File: src/rtl/multicycle_core.sv
// Four-step multicycle core: FETCH/DECODE/EXEC/WRITE over a register bank.
// Define MULTICYCLE_CORE_SLT_EN to enable signed SLT; otherwise opcode 6 is a NOP.
module multicycle_core #(
  parameter int DATA_W = 16,
  parameter int REG_AW = 3
) (
  input  logic              clock,
  input  logic              resetn,
  input  logic [DATA_W-1:0] iin,
  input  logic              iin_valid,
  output logic              iin_ready,
  output logic [DATA_W-1:0] dout,
  output logic              dout_valid,
  output logic              done
);

  localparam int NREG  = 2**REG_AW;
  localparam int IMM_W = DATA_W - 3 - 2*REG_AW;

  typedef enum logic [1:0] {
    FETCH, DECODE, EXEC, WRITE
  } state_t;

  typedef enum logic [2:0] {
    OP_MV, OP_MVI, OP_ADD, OP_SUB,
    OP_AND, OP_OR, OP_SLT, OP_OUT
  } op_t;

  state_t state, state_nx;

  logic [DATA_W-1:0] ir, a, g;
  logic [DATA_W-1:0] rf [NREG];

  op_t               op;
  logic [REG_AW-1:0] rx, ry;
  logic [IMM_W-1:0]  imm;
  logic [DATA_W-1:0] sext, rb, alu;
  logic              short_op, accept, alu_wr;

  logic              ld_ir, ld_a, ld_g;
  logic              rf_we, out_we, retire;
  logic [DATA_W-1:0] rf_wd;

  assign op   = op_t'(ir[DATA_W-1 -: 3]);
  assign rx   = ir[DATA_W-4 -: REG_AW];
  assign ry   = ir[DATA_W-4-REG_AW -: REG_AW];
  assign imm  = ir[IMM_W-1:0];
  assign sext = {{(DATA_W-IMM_W){imm[IMM_W-1]}}, imm};
  assign rb   = rf[ry];

  assign short_op = (op == OP_MV) || (op == OP_MVI)
                 || (op == OP_OUT);

  assign iin_ready = (state == FETCH) && resetn;
  assign accept    = iin_valid && iin_ready;

`ifdef MULTICYCLE_CORE_SLT_EN
  assign alu_wr = 1'b1;
`else
  // Opcode 6 still walks the long path but never writes back
  assign alu_wr = (op != OP_SLT);
`endif

  always_comb begin
    alu = '0;
    unique case (op)
      OP_ADD:  alu = a + rb;
      OP_SUB:  alu = a - rb;
      OP_AND:  alu = a & rb;
      OP_OR:   alu = a | rb;
`ifdef MULTICYCLE_CORE_SLT_EN
      OP_SLT:  alu = {{(DATA_W-1){1'b0}},
                      ($signed(a) < $signed(rb))};
`endif
      default: alu = '0;
    endcase
  end

  always_ff @(posedge clock or negedge resetn) begin
    if (!resetn) state <= FETCH;
    else         state <= state_nx;
  end

  always_comb begin
    state_nx = state;
    unique case (state)
      FETCH:   if (accept) state_nx = DECODE;
      DECODE:  state_nx = short_op ? FETCH : EXEC;
      EXEC:    state_nx = WRITE;
      WRITE:   state_nx = FETCH;
      default: state_nx = FETCH;
    endcase
  end

  always_comb begin
    ld_ir  = 1'b0;
    ld_a   = 1'b0;
    ld_g   = 1'b0;
    rf_we  = 1'b0;
    rf_wd  = g;
    out_we = 1'b0;
    retire = 1'b0;
    unique case (1'b1)
      (state == FETCH): ld_ir = accept;
      (state == DECODE): begin
        retire = short_op;
        ld_a   = !short_op;
        rf_we  = (op == OP_MV) || (op == OP_MVI);
        rf_wd  = (op == OP_MVI) ? sext : rb;
        out_we = (op == OP_OUT);
      end
      (state == EXEC): ld_g = 1'b1;
      (state == WRITE): begin
        retire = 1'b1;
        rf_we  = alu_wr;
      end
      default: ;
    endcase
  end

  always_ff @(posedge clock or negedge resetn) begin
    if (!resetn) begin
      ir         <= '0;
      a          <= '0;
      g          <= '0;
      dout       <= '0;
      dout_valid <= 1'b0;
      done       <= 1'b0;
      for (int i = 0; i < NREG; i++) rf[i] <= '0;
    end else begin
      if (ld_ir)  ir <= iin;
      if (ld_a)   a  <= rf[rx];
      if (ld_g)   g  <= alu;
      if (rf_we)  rf[rx] <= rf_wd;
      if (out_we) dout <= rf[rx];
      done       <= retire;
      dout_valid <= out_we;
    end
  end

endmodule
File: config.mk
export PLATFORM = asap7
export DESIGN_NAME = multicycle_core
export DESIGN_NICKNAME = d
export VERILOG_FILES = /design/src/rtl/multicycle_core.sv
export SDC_FILE = /design/constraint.sdc
export NUM_CORES = 1
export LEC_CHECK = 0
export ABC_AREA = 1
export BUFFER_PORTS_ARGS = -buffer_cell BUFx3_ASAP7_75t_R
export CORE_MARGIN = 1.5
export CORE_UTILIZATION = 29
export CORNER = BC
export CTS_BUF_LIST = BUFx4_ASAP7_75t_R BUFx8_ASAP7_75t_R BUFx16f_ASAP7_75t_R
export DETAILED_ROUTE_END_ITERATION = 10
export GPL_TIMING_DRIVEN = 0
export PLACE_DENSITY = 0.45
export REMOVE_ABC_BUFFERS = 1
export SLEW_MARGIN = 40
export SYNTH_ARGS = -nofsm -noshare
export SYNTH_HDL_FRONTEND = slang
export SYNTH_SLANG_ARGS = --single-unit
File: constraint.sdc
# times in ps, capacitances in fF
create_clock -name clock -period 380 [get_ports clock]
set_clock_uncertainty 10 [all_clocks]
set_input_delay 57 -clock clock [delete_from_list [all_inputs] [get_ports clock]]
set_output_delay 57 -clock clock [all_outputs]
set_load 1 [all_outputs]
Word level (Yosys, flattened, before mapping)
Index checks and enable logic that the tools add are counted.
Operators by class
  $add $sub $neg: 2
  magnitude comparators: 3
  equality and inequality tests: 11
  multiplexer cells: 21
  bitwise gates (word level): 4
  reductions and logical operators: 8
Operator list (count)
  $bwmux W128: 1
  $mux W16: 7
  $bmux W16 S3: 2
  $pmux W16 S4: 1
  $demux W16 S3: 1
  $add A16 B16 Y16: 1
  $and A16 B16 Y16: 1
  $or A16 B16 Y16: 1
  $sub A16 B16 Y16: 1
  $eq A3 B3 Y1 const B: 3
  $ge A4 B4 Y1 const B: 2
  $not A3 Y4: 2
  $pmux W2 S4: 1
  $eq A3 B2 Y1 const B: 2
  $eq A2 B2 Y1 const B: 2
  $lt A4 B1 Y1 const B: 1
  $mux W1: 4
  $mux W2: 2
  $pmux W1 S2: 2
  $eq A3 B1 Y1 const B: 1
  $logic_and A1 B1 Y1: 3
  $logic_not A3 Y1: 1
  $ne A3 B3 Y1 const B: 1
  $eq A2 B1 Y1 const B: 1
  4 further kinds: 5
Word-level totals
  register bits after elaboration: 196
  output and inout bits: 19
  logic and storage cells: 64

Logic depth before layout (Yosys ltp)
Gate-level depths: netlist (run 1).
  depth after elaboration: 7
  mapped depth: 24
  mapped depth without buffers: 21

Least setup slack after synthesis (run 1)
No wires, ideal clock.
  kind: reg-to-reg
  start: register ir[9]
  end: register g[9]
  setup time: 15.3 ps
  arrival: 352.5 ps
  path slack: 2.2 ps
  stages on the path, launching flop included: 19
  path buffers: 3
  clock period less this slack: 377.8 ps
  cell sequence: DFFASRHQNx1 -> BUFx3 -> INVx2 -> BUFx4f -> BUFx2 -> OAI21x1 -> NAND2x1 -> NAND2x1 -> FAx1 -> INVx1 -> FAx1 -> INVx1 -> NAND3x1 -> AOI21x1 -> NAND2x1 -> AOI21x1 -> XNOR2x2 -> NAND2x1 -> AOI22x1
On the way
  cells in the longest elaborated chain, start to end: 6
Ends and longest elaborated chain
  from (decl): RTL line 31  | logic [DATA_W-1:0] ir, a, g;
  from (signal assigned): RTL line 131  | if (ld_ir) ir <= iin;
  $not A3 Y4 (not written as such) *: RTL line 49  | assign rb = rf[ry];
  $bmux W16 S3 *: RTL line 49
  $mux W16 (not written as such) * (2 in series): RTL line 49
  $sub A16 B16 Y16 (tied with other cells): RTL line 68  | OP_SUB: alu = a - rb;
  $pmux W16 S4 *: RTL line 66  | unique case (op)
  to (signal assigned): RTL line 133  | if (ld_g) g <= alu;
  to (decl): RTL line 31
Every way passes the cells marked *; elsewhere a longest branch is shown, timed or not. The select of a mux whose other input is x is not followed.
A chain may end at the register's enable or synchronous reset.

Worst setup path in the final report (run 1)
  start: register ir[7]
  end: register g[11]
The elaborated chain is that of the path after synthesis.

==> flow_summary.json, run 1 <==
{
  "yosys_warnings": 1,
  "fill_cells": 3474,
  "grt_pass1_vias": 13300,
  "hold_viol_final": 0,
  "ys_ff_latch": 196,
  "yosysSeqAreaShare_pct": 36.5,
  "yosys.area.top_type": "DFFASRHQNx1",
  "worst_pin_slew_ps": 201,
  "worst_hold_slack_ps": 8.05,
  "hp-class": "in2reg",
  "maxSlewHeadroom_pct": 37.1,
  "worstSetupEndpointType": "flip-flop",
  "wl_um": 5480,
  "fp.dieW_um": 29.5,
  "synth_area_leaders": "DFFASRHQNx1 37%, AO21x1 10%, NAND2x1 9.5%",
  "finalMaxSlewViolations": 0,
  "grt.overflow.total": 0,
  "clockRootBuffer": "BUFx8",
  "setup_viol": 13,
  "die-height_um": 29.5,
  "cp.required_ps": 411,
  "core_area_um2": 693,
  "grt_pass1_wl_um": 8050,
  "final_cell_mix": "237 x AO21x1, 223 x INVx1, 210 x NAND2x1, 196 x DFFASRHQNx1, 196 x TIEHIx1",
  "area_delta_synth_final_pct": 15.3,
  "postRouteAntennaNets": 0,
  "synth_ff_type": "DFFASRHQNx1",
  "h-tree-depth": 4,
  "clock_latency_ps": 69,
  "synth_area_um2": 203,
  "seqCellArea_um2": 74.3,
  "status": "finished, violations left",
  "remaining_drc_errors": 0,
  "drt_iter0_drc": 222,
  "dp_hpwl_um": 3630,
  "cts_sinks": 196,
  "place.port_buffers": 37,
  "drive_gt1_share_pct": 23.9,
  "critPathMaxFanout": 6,
  "cts_buffers": 17,
  "layout_setup_ws_ps": -65.3,
  "routed-via-count": 15100,
  "nets": 1923,
  "multiInputGateArea_um2": 111,
  "tritoncts": "done",
  "clock.fmax_mhz": 2250,
  "syn_inst": 1643,
  "drt-pass1-iter-count": 3,
  "postSynthAreaPerCell_um2": 0.124,
  "die-area_um2": 869,
  "failed_checks": "negative setup slack",
  "synth_top_cell_area_share_pct": 36.5,
  "rsz0062_at_grt": "true",
  "synthArstFlopShare_pct": 100,
  "clockBufferDepth": 2,
  "min_period_ps": 445,
  "place.gp.congestion": 0.541,
  "drv_cap": 0,
  "rows": 97,
  "start_util_pct": 29.3,
  "drt-wirelength-per-cell_um": 2.54,
  "grt.total_usage_pct": 7.61,
  "antennaDiodeCount": 0,
  "io_pins": 38,
  "path_class": "reg2reg",
  "period_share_pct": 117,
  "cp-start-kind": "flip-flop",
  "arrival_ps": 476,
  "synth_cell_types": 38,
  "path_clk_slew_ps": 11,
  "viasPerCell": 6.99,
  "final_common_cell": "AO21x1",
  "grt_max_degree": 78
}
cells by family after synthesis:
group / Yosys count / synth area share (%)
other: 1 / 0.0215
adder cells (fa/ha/maj): 4 / 0.330
buffers and inverters: 348 / 9.87
flip-flops: 196 / 36.5
XOR/XNOR: 7 / 0.552
AO/OA/AOI/OAI: 623 / 31.4
AND/OR/NAND/NOR: 464 / 21.3
through the flow:
step | util, % | worst slack [ps] | instance area [um2] | setup TNS, ps | cells
2_1_floorplan | - | -323 | 203 | -31998 | 1732
3_3_place_gp | 30.7 | -499 | 213 | -61146 | 2012
3_5_place_dp | 31.4 | -190 | 217 | -7288 | 2037
4_1_cts | 33.4 | -57.1 | 232 | -524 | 2124
5_1_grt | 33.9 | -82.3 | 235 | -836 | 2157
6_report | 33.9 | -65.3 | 235 | -624 | 2157
registers in the layout, indices dropped and copies added (netlist names):
register / flops
a: 16
done: 1
dout: 16
dout_valid: 1
g: 16
ir: 16
rf: 128
state: 2
synth_stat cells, drive strengths merged (10+ instances only):
| library cell | number |
|---|---|
| AND2 | 25 |
| AND3 | 28 |
| AND4 | 16 |
| AO21 | 240 |
| AOI21 | 95 |
| AOI22 | 10 |
| BUF | 106 |
| DFFASRHQN | 196 |
| INV | 242 |
| NAND2 | 228 |
| NOR2 | 142 |
| NOR3 | 13 |
| OA21 | 171 |
| OAI21 | 94 |
critical path, cell delays in order (launching register included):
cell	delay, ps
DFFASRHQNx1	47
BUFx6f	17
BUFx12f	12
BUFx12f	12
BUFx12f	16
CKINVDCx16	8
NOR2x2	9
OAI21x1	9
AOI21x1	16
NOR2x2	19
NAND2x2	15
OAI21x1	12
BUFx6f	20
NAND2x2	16
BUFx6f	18
NAND2x1	8
AOI21x1	16
NOR2x2	19
NAND2x2	16
NOR3x1	13
NAND2x1	18
AND3x1	21
OAI21x1	10
AOI22x1	16
layer usage:
layer | global-route usage [%] | wire [um]
M7 | 0 | 0
M6 | 0 | 0
M5 | 1.23 | 76
M4 | 1.53 | 281
M3 | 15.8 | 2770
M2 | 18.4 | 2350
final timing paths:
kind                       cells past startpoint       to  slack [ps]  startpoint
min                                            3    ir[7]           8   iin_valid
max reg2reg                                   23    g[11]         -65       ir[7]
min in group asynchronous                      3     a[6]          10      resetn
max in group asynchronous                      4  rf[101]         245      resetn
max                                           23    g[11]         -65       ir[7]
min reg2reg                                    1    g[10]          30       g[10]
area by class of cell:
type                            count  share of cell area [%]
Clock buffer                       23                    2.65
Clock inverter                      8                   0.255
Inverter                          242                    4.83
Multi-Input combinational cell   1098                    47.1
Sequential cell                   196                    31.7
Tap cell                          243                    3.02
Tie cell                          196                    3.65
Timing Repair Buffer              148                    6.62
Timing Repair inverter              3                   0.180
timing repair:
action	4_1_cts	5_1_grt
endpoints found under the setup margin	143	58
pin swaps	74	47
endpoints found under the hold margin	44	16
gates resized for setup	46	8
gates cloned	3	0
hold buffers	9	16
setup buffers	44	17
Power of run 1 is not shown: default switching activity piles up to over one toggle a cycle in this logic, so the estimate is an artifact.
==> inputs of run 2 (changes only) <==
==> constraint.sdc (replaced) <==
# times in ps, capacitances in fF
create_clock -name clock -period 380 [get_ports clock]
set_clock_uncertainty 10 [all_clocks]
set_input_delay 38 -clock clock [delete_from_list [all_inputs] [get_ports clock]]
set_output_delay 38 -clock clock [all_outputs]
set_load 1 [all_outputs]
==> run 2 against run 1 <==
The flow still finishes with violations (negative setup slack). Wire length is 0.73% higher. Worst setup slack got worse by 2.8 ps. Sequential share of layout area shrank 0.34 points. Hold slack lost 2.6 ps. Global-route usage is 0.067 points higher. Design area is 1.1% higher.
==> flow_summary.json, run 2 (synthesis results as in run 1) <==
{
  "status": "finished, violations left",
  "failed_checks": "negative setup slack",
  "worst_hold_slack_ps": 5.44,
  "drv_cap": 0,
  "nets": 1952,
  "antennaDiodeCount": 0,
  "setup_viol": 13,
  "place.port_buffers": 37,
  "grt.overflow.total": 0,
  "die-height_um": 29.5,
  "viasPerCell": 6.98,
  "cpPeakStageDelay_ps": 48,
  "period_share_pct": 118,
  "fin_util_pct": 34.2,
  "grt_pass1_vias": 13600,
  "grt.total_usage_pct": 7.68,
  "pre_cts_ws_ps": -190,
  "die-area_um2": 869,
  "final_common_cell": "AO21x1",
  "area_delta_synth_final_pct": 16.6,
  "largest_reg_flops": 128,
  "arrival_ps": 479,
  "fp.dieW_um": 29.5,
  "regMostFlops": "rf",
  "drt-pass1-iter-count": 4,
  "path_class": "reg2reg",
  "rsz0062_at_grt": "true",
  "start_util_pct": 29.3,
  "clock_latency_ps": 70,
  "remaining_drc_errors": 0,
  "cts_buffers": 17,
  "io_pins": 38,
  "rows": 97,
  "critPathMaxFanout": 6,
  "core_area_um2": 693,
  "tritoncts": "done",
  "cts_sinks": 196,
  "rr_startpoint": "ir[7]",
  "cp-start-kind": "flip-flop",
  "tns_ps": -652,
  "clockBufferDepth": 2,
  "drt-wirelength-per-cell_um": 2.52,
  "finalMaxSlewViolations": 0,
  "crit_path_top_delay_cell": "DFFASRHQNx1",
  "routed-via-count": 15300,
  "drive_gt1_share_pct": 25.1,
  "grt_pass1_wl_um": 8120,
  "cp.required_ps": 411,
  "maxSlewHeadroom_pct": 43.6,
  "layout_setup_ws_ps": -68.1,
  "crit_start": "ir[7]",
  "final_cell_mix": "237 x AO21x1, 223 x INVx1, 210 x NAND2x1, 196 x DFFASRHQNx1, 196 x TIEHIx1",
  "worstSetupEndpointType": "flip-flop",
  "drt_iter0_drc": 213,
  "clock.fmax_mhz": 2230,
  "hp-class": "in2async",
  "path_clk_slew_ps": 12,
  "hold_viol_final": 0,
  "postRouteAntennaNets": 0,
  "wl_um": 5520,
  "path_cells": "BUFx6f > BUFx12f > BUFx12f > BUFx12f > CKINVDCx16 > NOR2x2 > OAI21x1 > AOI21x1 > NOR2x2 > NAND2x2 > OAI21x1 > BUFx6f > NAND2x2 > BUFx6f > NAND2x1 > AOI21x1 > NOR2x2 > NAND2x2 > NOR3x1 > NAND2x1 > AND3x1 > OAI21x1 > AOI22x1",
  "grt_max_degree": 78,
  "place.gp.congestion": 0.541,
  "clockRootBuffer": "BUFx8",
  "h-tree-depth": 4,
  "dp_hpwl_um": 3630,
  "worst_pin_slew_ps": 180,
  "min_period_ps": 448
}
[run 2: critical path, delay by kind of cell, from the launching register on]
kind	cells	cell delay, ps
DFF	1	48
and+or+nand+nor	10	154
buffers and inverters	7	102
AOI/OAI and AO/OA	6	79
[run 2: layer usage]
| metal | part of all wire [%] | wire length (um) | vias to the layer above | global-route usage [%] |
|---|---|---|---|---|
| M1 | - | - | 5698 | - |
| M2 | 43 | 2350 | 8937 | 18.5 |
| M3 | 51 | 2800 | 560 | 16.0 |
| M4 | 5.2 | 286 | 66 | 1.51 |
| M5 | 1.4 | 79 | 2 | 1.22 |
| M6 | 0 | 0 | 0 | 0 |
| M7 | 0 | 0 | - | 0 |
[run 2: metrics by stage]
step           std cells  instance area (um2)
2_1_floorplan       1732                  203
3_5_place_dp        2037                  217
6_report            2186                  237
4_1_cts             2166                  235
3_3_place_gp        2012                  213
5_1_grt             2186                  237
[run 2: final cells by class]
cell class                 count  area [um2]
tie                          196        8.57
timing repair buffer         177        18.1
timing repair inverter         3       0.423
inverter                     242        11.3
multi-input combinational   1098         111
tap                          243        7.09
sequential                   196        74.3
clock buffer                  23        6.21
fill                        3489         456
clock inverter                 8       0.598
[run 2: worst paths after layout]
check / slack, ps / cells past startpoint / end
max: -68 / 23 / g[11]
min: 5 / 4 / g[12]
max reg2reg: -68 / 23 / g[11]
min reg2reg: 30 / 1 / g[10]
max in group asynchronous: 285 / 6 / ir[12]
min in group clock: 6 / 5 / ir[4]
[run 2: timing repair]
| item | in CTS | in global routing |
|---|---|---|
| setup endpoints to repair | 143 | 58 |
| setup buffers | 44 | 17 |
| endpoints found under the hold margin | 62 | 9 |
| hold buffers | 51 | 1 |
| pin swaps | 74 | 47 |
| gates cloned | 3 | 0 |
| resized for setup | 46 | 8 |
Power of run 2 is left out for the same reason.
==> inputs of run 3 (changes only) <==
--- a/config.mk
+++ b/config.mk
@@ -5,15 +5,14 @@
 export SDC_FILE = /design/constraint.sdc
 export NUM_CORES = 1
 export LEC_CHECK = 0
-export ABC_AREA = 1
 export BUFFER_PORTS_ARGS = -buffer_cell BUFx3_ASAP7_75t_R
 export CORE_MARGIN = 1.5
-export CORE_UTILIZATION = 29
+export CORE_UTILIZATION = 55
 export CORNER = BC
 export CTS_BUF_LIST = BUFx4_ASAP7_75t_R BUFx8_ASAP7_75t_R BUFx16f_ASAP7_75t_R
 export DETAILED_ROUTE_END_ITERATION = 10
 export GPL_TIMING_DRIVEN = 0
-export PLACE_DENSITY = 0.45
+export PLACE_DENSITY = 0.75
 export REMOVE_ABC_BUFFERS = 1
 export SLEW_MARGIN = 40
 export SYNTH_ARGS = -nofsm -noshare
==> run 3 against run 2 <==
The run ends with negative hold slack, negative setup slack unresolved. First-iteration DRC count increased by 82%. Die area decreased by 46%. Synthesized cell count decreased by 13%. Cell count decreased by 14%. Global-route usage increased by 4.7 points. Critical path depth decreased by 3. Critical endpoint is now g[14].
==> flow_summary.json, run 3 <==
{
  "use_m3_pct": 25.8,
  "final_common_cell": "NAND2x1",
  "drv_cap": 0,
  "postRouteAntennaNets": 0,
  "period_share_pct": 125,
  "grt_pass1_wl_um": 7220,
  "critical_path.top_delay_family": "simple AND/OR/NAND/NOR gates",
  "rsz0062_at_grt": "true",
  "grt.overflow.total": 0,
  "arrival_ps": 531,
  "use_m2_pct": 29.5,
  "critPathBufInv": 5,
  "synth_top_cell_area_share_pct": 39.1,
  "synth.top_cells.by_count": "251 x NAND2x1, 196 x DFFASRHQNx1, 182 x OA21x2",
  "hp-class": "in2async",
  "drt-pass1-iter-count": 4,
  "path_class": "reg2reg",
  "synth_cell_types": 42,
  "synth_xor_area_share_pct": 2.72,
  "layout_setup_ws_ps": -95.1,
  "yosys.area.top_type": "DFFASRHQNx1",
  "start_util_pct": 55.7,
  "yosys_warnings": 1,
  "rr_startpoint": "ir[7]",
  "yosys.area_share.adder_pct": 1.80,
  "cts_buffers": 17,
  "dp_hpwl_um": 2870,
  "viasPerCell": 8.19,
  "grt.total_usage_pct": 12.4,
  "path_depth": 20,
  "hold_viol_final": 1,
  "clock.fmax_mhz": 2110,
  "fp.dieW_um": 21.6,
  "rr_worst_depth": 20,
  "drt-wirelength-per-cell_um": 2.59,
  "routed-via-count": 15400,
  "path_cells": "BUFx6f > BUFx12f > BUFx12f > BUFx12f > NAND2x1 > OA211x2 > OR3x2 > AND3x1 > XNOR2x2 > FAx1 > BUFx3 > OA211x2 > OR5x1 > MAJx2 > MAJx2 > OA21x2 > OR4x1 > AND4x1 > NAND2x1 > AND4x1",
  "tns_ps": -1004,
  "synth_comb_area_leader": "compound AO/OA/AOI/OAI gates",
  "wl_um": 4870,
  "use_m4_pct": 2.84,
  "ys_ff_latch": 196,
  "finalMaxSlewViolations": 0,
  "nets": 1750,
  "drt_iter0_drc": 388,
  "cts_sinks": 196,
  "min_period_ps": 475,
  "h-tree-depth": 4,
  "worst_hold_slack_ps": -0.178,
  "antennaDiodeCount": 0,
  "place.gp.congestion": 0.601,
  "path_common_cell": "BUFx12f",
  "failed_checks": "negative hold slack, negative setup slack",
  "reg2reg_to": "g[14]",
  "cp-start-kind": "flip-flop",
  "grt_pass1_vias": 13000,
  "die-area_um2": 466,
  "die-height_um": 21.6,
  "postSynthAreaPerCell_um2": 0.133,
  "clockBufferDepth": 2,
  "clock_latency_ps": 84,
  "path_clk_slew_ps": 12,
  "cp.required_ps": 436,
  "maxSlewHeadroom_pct": 50.2,
  "grt_max_degree": 67,
  "io_pins": 38,
  "worstSetupEndpointType": "flip-flop",
  "largest_reg_flops": 128,
  "setup_viol": 13,
  "synth_compound_area_share_pct": 29.1,
  "core_area_um2": 341,
  "worst_pin_slew_ps": 159,
  "crit_path_end": "g[14]",
  "syn_inst": 1425,
  "remaining_drc_errors": 0,
  "drive_gt1_share_pct": 39.5,
  "tritoncts": "done",
  "status": "finished, violations left",
  "critPathMaxFanout": 5,
  "finalNonFillerCells": 1878,
  "clockRootBuffer": "BUFx4",
  "place.port_buffers": 37,
  "dpl.cell_count": 1721,
  "crit_start": "ir[7]",
  "synth_ff_type": "DFFASRHQNx1",
  "rows": 68,
  "yosysMostFrequentCell": "NAND2x1",
  "synth_simple_gate_area_share_pct": 20.4,
  "area_delta_synth_final_pct": 17.0,
  "r2r_setup_slack_ps": -95,
  "synthArstFlopShare_pct": 100,
  "cpPeakStageDelay_ps": 49,
  "synth_area_um2": 190,
  "yosysSeqAreaShare_pct": 39.1,
  "final_cell_mix": "242 x NAND2x1, 196 x DFFASRHQNx1, 196 x TIEHIx1, 182 x OA21x2, 151 x OA211x2",
  "grt_busiest_layer": "M2",
  "synth_area_leaders": "DFFASRHQNx1 39%, NAND2x1 12%, OA21x2 9.8%",
  "regMostFlops": "rf",
  "crit_path_top_delay_cell": "DFFASRHQNx1"
}
==> run 3: cell count changes in the layout (fill, tap and decap cells not counted), moves of 12 or more <==
cell	previous run	this run
BUFx2	52	72
INVx2	17	5
AOI21x1	95	35
NAND2x1	210	242
OA211x2	3	151
MAJx2	2	23
OAI21x1	94	3
NOR2x1	126	31
XNOR2x2	1	24
OR3x1	1	36
INVx1	223	122
OR4x1	1	24
AO21x1	237	116
NOR2x2	16	3
==> run 3: metal layers <==
layer / part of all wire, % / wire length, um
M5: 1.5 / 74
M7: 0.21 / 10
M6: 0.062 / 3
M3: 51 / 2480
M4: 14 / 686
M2: 33 / 1620
==> run 3: final cells by class <==
class	count	area, um2
fillers	1763	119
multi-input cells	1007	104
flip-flops and latches	196	74.3
repair buffers	187	19.0
tie cells	196	8.57
clock buffers	20	5.61
inverters	124	5.48
well taps	136	3.97
clock inverters	12	0.991
==> run 3: logic make-up after synthesis <==
kind of cell / after synthesis
adder cells (fa/ha/maj): 25
AND/OR/NAND/NOR: 429
other: 1
flip-flops: 196
AO/OA/AOI/OAI: 517
XOR/XNOR: 32
buffers and inverters: 225
==> run 3: worst reg2reg max path, stage by stage, from the launching register on <==
cell         delay, ps
DFFASRHQNx1         49
BUFx6f              18
BUFx12f             14
BUFx12f             15
BUFx12f             16
NAND2x1              6
OA211x2             27
OR3x2               30
AND3x1              17
XNOR2x2             23
FAx1                19
BUFx3               21
OA211x2             22
OR5x1               34
MAJx2               23
MAJx2               22
OA21x2              19
OR4x1               29
AND4x1              15
NAND2x1              8
AND4x1              22
==> run 3: worst min-delay path by stage <==
| stage | startpoint | to | cells past startpoint |
|---|---|---|---|
| floorplan | resetn | a[0] | 0 |
| global placement | g[5] | g[5] | 1 |
| detailed placement | g[5] | g[5] | 1 |
| CTS | iin[1] | ir[1] | 6 |
| global route | iin[0] | ir[0] | 6 |
| finish | resetn | ir[10] | 4 |
==> run 3: repair_timing <==
item | CTS | global route
pin swaps | 43 | 21
setup buffers | 43 | 9
endpoints found under the hold margin | 95 | 0
endpoints found under the setup margin | 115 | 47
gates resized for setup | 30 | 7
hold buffers | 71 | 0
gates cloned | 5 | 1
==> run 3: through the flow <==
stage | setup WS [ps] | instance area (um2) | util [%]
2_1_floorplan | -371 | 191 | -
3_3_place_gp | -656 | 198 | 58.1
3_5_place_dp | -225 | 204 | 59.7
4_1_cts | -85.2 | 221 | 64.8
5_1_grt | -101 | 222 | 65.2
6_report | -95.1 | 222 | 65.2
Power of run 3 is left out for the same reason.
